`config.mk`:
```
export PLATFORM = asap7
export DESIGN_NAME = rom_burst
export DESIGN_NICKNAME = d
export VERILOG_FILES = /design/src/rtl/rom_burst.sv
export SDC_FILE = /design/constraint.sdc
export NUM_CORES = 1
export LEC_CHECK = 0
export BUFFER_PORTS_ARGS = -buffer_cell BUFx4_ASAP7_75t_R
export CELL_PAD_IN_SITES_DETAIL_PLACEMENT = 0
export CELL_PAD_IN_SITES_GLOBAL_PLACEMENT = 2
export CORE_UTILIZATION = 25
export CORNER = TC
export DETAILED_ROUTE_END_ITERATION = 8
export PLACE_DENSITY = 0.86
export SLEW_MARGIN = 10
export SYNTH_ARGS = -nofsm -noshare
export SYNTH_HDL_FRONTEND = slang
export SYNTH_SLANG_ARGS = --single-unit
export TNS_END_PERCENT = 100
```
`constraint.sdc`:
```
# times in ps, capacitances in fF
create_clock -name clk -period 617 [get_ports clk]
set_input_delay 61.7 -clock clk [delete_from_list [all_inputs] [get_ports clk]]
set_output_delay 61.7 -clock clk [all_outputs]
set_load 0.5 [all_outputs]
```
`src/rtl/rom_burst.sv`:
```
// rtl/rom_burst.sv - burst-capable multi-byte read-only memory with modulo address wrap
module rom_burst #(
    parameter int size_addr   = 8,
    parameter int size        = 128,
    parameter int width_bytes = 2,
    parameter int size_len    = 3,
    parameter logic [size*8-1:0] data_init = '0
) (
    input  logic                     clk,
    input  logic                     rst_n,
    input  logic                     read,
    input  logic [size_addr-1:0]     address,
    input  logic [size_len-1:0]      len,
    input  logic                     stall,
    output logic                     busy,
    output logic                     ready,
    output logic                     last,
    output logic [width_bytes*8-1:0] data,
    output logic                     error
);

    localparam int word_bits = width_bytes * 8;

    typedef enum logic {
        IDLE,
        READ
    } state_t;

    state_t              state;
    logic [size_addr-1:0] ptr;
    logic [size_len-1:0]  count;

    logic consume;
    logic final_beat;
    logic accept;
    logic addr_ok;

    // Assemble a little-endian word; every byte wraps independently so a word
    // may straddle the top of the image and continue at byte 0.
    function automatic logic [word_bits-1:0] word_at(input logic [size_addr-1:0] base);
        logic [word_bits-1:0] w;
        int idx;
        w = '0;
        for (int k = 0; k < width_bytes; k++) begin
            idx = (int'(base) + k) % size;
            w[8*k +: 8] = data_init[8*idx +: 8];
        end
        return w;
    endfunction

    // Start address of the following word, wrapped modulo the image size.
    function automatic logic [size_addr-1:0] next_ptr(input logic [size_addr-1:0] base);
        return size_addr'((int'(base) + width_bytes) % size);
    endfunction

    // Handshake decode: a beat leaves when presented and not stalled; a new
    // burst is taken when idle or exactly as the final beat leaves.
    always_comb begin
        consume    = ready && !stall;
        final_beat = consume && (count == '0);
        accept     = read && ((state == IDLE) || final_beat);
        addr_ok    = (int'(address) < size);
    end

    // Burst sequencer with registered outputs; a rejected start address
    // produces a one-cycle error and leaves the memory idle.
    always_ff @(posedge clk or negedge rst_n) begin
        if (!rst_n) begin
            state <= IDLE;
            ptr   <= '0;
            count <= '0;
            busy  <= 1'b0;
            ready <= 1'b0;
            last  <= 1'b0;
            data  <= '0;
            error <= 1'b0;
        end else begin
            error <= 1'b0;
            if (accept) begin
                if (addr_ok) begin
                    state <= READ;
                    busy  <= 1'b1;
                    ready <= 1'b1;
                    data  <= word_at(address);
                    ptr   <= next_ptr(address);
                    count <= len;
                    last  <= (len == '0);
                end else begin
                    state <= IDLE;
                    busy  <= 1'b0;
                    ready <= 1'b0;
                    last  <= 1'b0;
                    error <= 1'b1;
                end
            end else if (consume) begin
                if (count != '0) begin
                    data  <= word_at(ptr);
                    ptr   <= next_ptr(ptr);
                    count <= count - size_len'(1);
                    last  <= (count == size_len'(1));
                end else begin
                    state <= IDLE;
                    busy  <= 1'b0;
                    ready <= 1'b0;
                    last  <= 1'b0;
                end
            end
        end
    end

endmodule
```
==> results.py <==
metrics = {
    "outcome": {
        "status": "complete, no violations",
    },
    "drt": {
        "wl_per_cell_um": 1.19,
        "dr.pass1.iters": 2,
        "dr.first_iter.drc_count": 32,
        "drt.antenna.violating_nets": 0,
        "drt_wl_total_um": 137,
        "drcViolationCount": 0,
        "num_vias": 514,
        "via_per_inst": 4.47,
    },
    "synthesis": {
        "ys_ff_latch": 6,
        "ys_async_sr_fraction_pct": 100,
        "synthTopCellsByArea": "DFFASRHQNx1 (32%), BUFx2 (18%), INVx1 (6.9%)",
        "ys_top_cells_by_count": "BUFx2 (17), INVx1 (11), DFFASRHQNx1 (6)",
        "syn_area_per_cell_sq_um": 0.115,
        "synth-warning-count": 1,
        "synthCells": 61,
        "synth_area_sq_um": 7.01,
        "synth-seq-area-share_pct": 32.4,
        "synth_cell_types": 25,
        "ys.flop_type": "DFFASRHQNx1",
        "synth_top_cell_area_share_pct": 32.4,
        "yosys.area.top_type": "DFFASRHQNx1",
        "yosysMostFrequentCell": "BUFx2",
    },
    "timing": {
        "finalCriticalPeriod_ps": 225,
        "worst_pin_slew_ps": 59.9,
        "fin_tns_setup_ps": 0,
        "drv_slew": 0,
        "clock_skew_ps": 1.37,
        "hold_viol": 0,
        "finalSetupViolCount": 0,
        "max_clock_freq_ghz": 4.44,
        "slew-limit-headroom_pct": 81.3,
        "hold_slack_ps": 22.8,
        "rsz0062_at_grt": "no",
        "min_period_over_period_pct": 36.5,
    },
    "worst_hold_path": {
        "hold_path_class": "input pin to async pin",
    },
    "power": {
        "p_leak_nw": 5.24,
        "switching_share_pct": 37.2,
        "power.internal_mw": 0.0437,
        "total_power_mw": 0.0696,
        "clkPwrFrac_pct": 12.6,
        "ir_worst_vdd_mv": 2.38,
        "p_per_area_nw_per_um2": 7720,
        "p_comb_share_pct": 51.3,
        "pwr-share-seq_pct": 36.1,
        "p_sw_mw": 0.0259,
    },
    "final_layout": {
        "multiInputGateArea_sq_um": 2.84,
        "nets": 94,
        "fillers": 152,
        "antenna_cells": 0,
        "seq_area_sq_um": 2.27,
        "drive_gt1_share_pct": 28.6,
        "syn_to_final_growth_pct": 28.5,
    },
    "die": {
        "die_h_um": 7.30,
        "core_area_sq_um": 26.9,
        "ios": 35,
        "initial_core_util_pct": 26.1,
        "fp.dieW_um": 7.30,
        "die-area_sq_um": 53.2,
        "rows": 19,
    },
    "clocking": {
        "cts_tree": "built",
        "post_cts.repair.setup_buffers": 0,
        "clk_latency_ps": 35,
        "numCtsBuffers": 3,
        "path_clk_slew_ps": 12,
        "postCtsHoldBufs": 0,
        "cts-root-buf": "BUFx2",
        "cts-resized-gates": 0,
        "cts.sinks": 6,
        "h-tree-depth": 1,
        "cts_buffer_depth": 2,
    },
    "job": {
        "cap_violations": 0,
    },
    "global_routing": {
        "grtUsageTotal_pct": 3.41,
        "grt_pass1_wl_um": 223,
        "grt_max_degree": 11,
        "grt_pass1_vias": 581,
        "overflow": 0,
    },
    "place": {
        "hpwl_um": 120,
        "portBuffers": 11,
        "place.gp.congestion": 0.477,
    },
    "worst_setup_path": {
        "arrival_ps": 164,
        "cp-end-kind": "output port",
        "start_kind": "flop",
        "crit_fanout": 7,
        "required_ps": 555,
        "slowest_stage": "DFFASRHQNx1",
        "slowest_delay_ps": 80,
        "worstPathCellList": "INVx1 > BUFx4",
        "critical_path_class": "flop to output port",
    },
}
[per-layer routing]
layer  GRT usage, %  part of all wire (%)  up-vias  wire, um
M1                -                     -      201         -
M3             6.54                    47       40        64
M2             5.61                    31      255        42
M7                0                     0        -         0
M5             2.66                   8.8        0        12
M6                0                     0        0         0
M4             2.19                    13       18        18
[power by group through the flow]
stage	combinational, mW	sequential [mW]	clock, mW
detailed placement	0.0359	0.0252	0
global placement	0.0357	0.0250	0
finish	0.0357	0.0251	0.00875
global route	0.0376	0.0258	0.00934
CTS	0.0359	0.0251	0.00887
floorplan	0.0295	0.0239	0
[placed cells by master, fill, tap and decap left out, drive strengths merged]
master     instances
TIELO             16
BUF               14
INV               11
DFFASRHQN          6
TIEHI              6
AND3               3
NAND3              2
AOI21              2
AO32               2
OR4                2
AO221              2
AND4               2
AO21               1
NOR2               1
AO33               1
OAI22              1
OR2                1
OA21               1
OAI21              1
AND5               1
AND2               1
[worst max-delay path, delay by kind of cell, from the launching register on]
kind / cells / cell delay (ps)
DFF: 1 / 80
buffers and inverters: 2 / 48
[layout make-up]
class | instances | area share [%]
multi-input combinational | 24 | 31.6
tap | 38 | 12.3
timing repair buffer | 11 | 12.5
inverter | 11 | 5.34
clock buffer | 3 | 2.43
sequential | 6 | 25.2
tie | 22 | 10.7
[stage by stage]
stage,setup WS [ps],instances,cell area (sq um),utilization [%]
after floorplan,411,81,7.89,-
after global placement,400,112,8.79,32.7
after detailed placement,401,112,8.79,32.7
after CTS,391,115,9.01,33.5
after global routing,382,115,9.01,33.5
final,392,115,9.01,33.5
[sequential cells by signal (all words and copies together) (netlist names)]
register and cells:
state 1, error 1, last 1, count 3
[logic make-up after synthesis]
kind of cell,after synthesis,share of synthesized area [%]
buf+inv,29,25.8
simple gates,13,20.8
compound gates,11,19.8
flops,6,32.4
other cells,2,1.25
[final timing paths]
path,startpoint,cells after the start,to,slack [ps]
worst min register to register,count[2],1,count[2],69
worst min-delay path,rst_n,1,error,23
worst max register to register,count[1],4,last,395
min in group clk,address[7],2,state,48
max in group asynchronous,rst_n,1,count[1],580
worst max-delay path,state,2,busy,392
No activity file was read; power rests on OpenSTA's default activity.
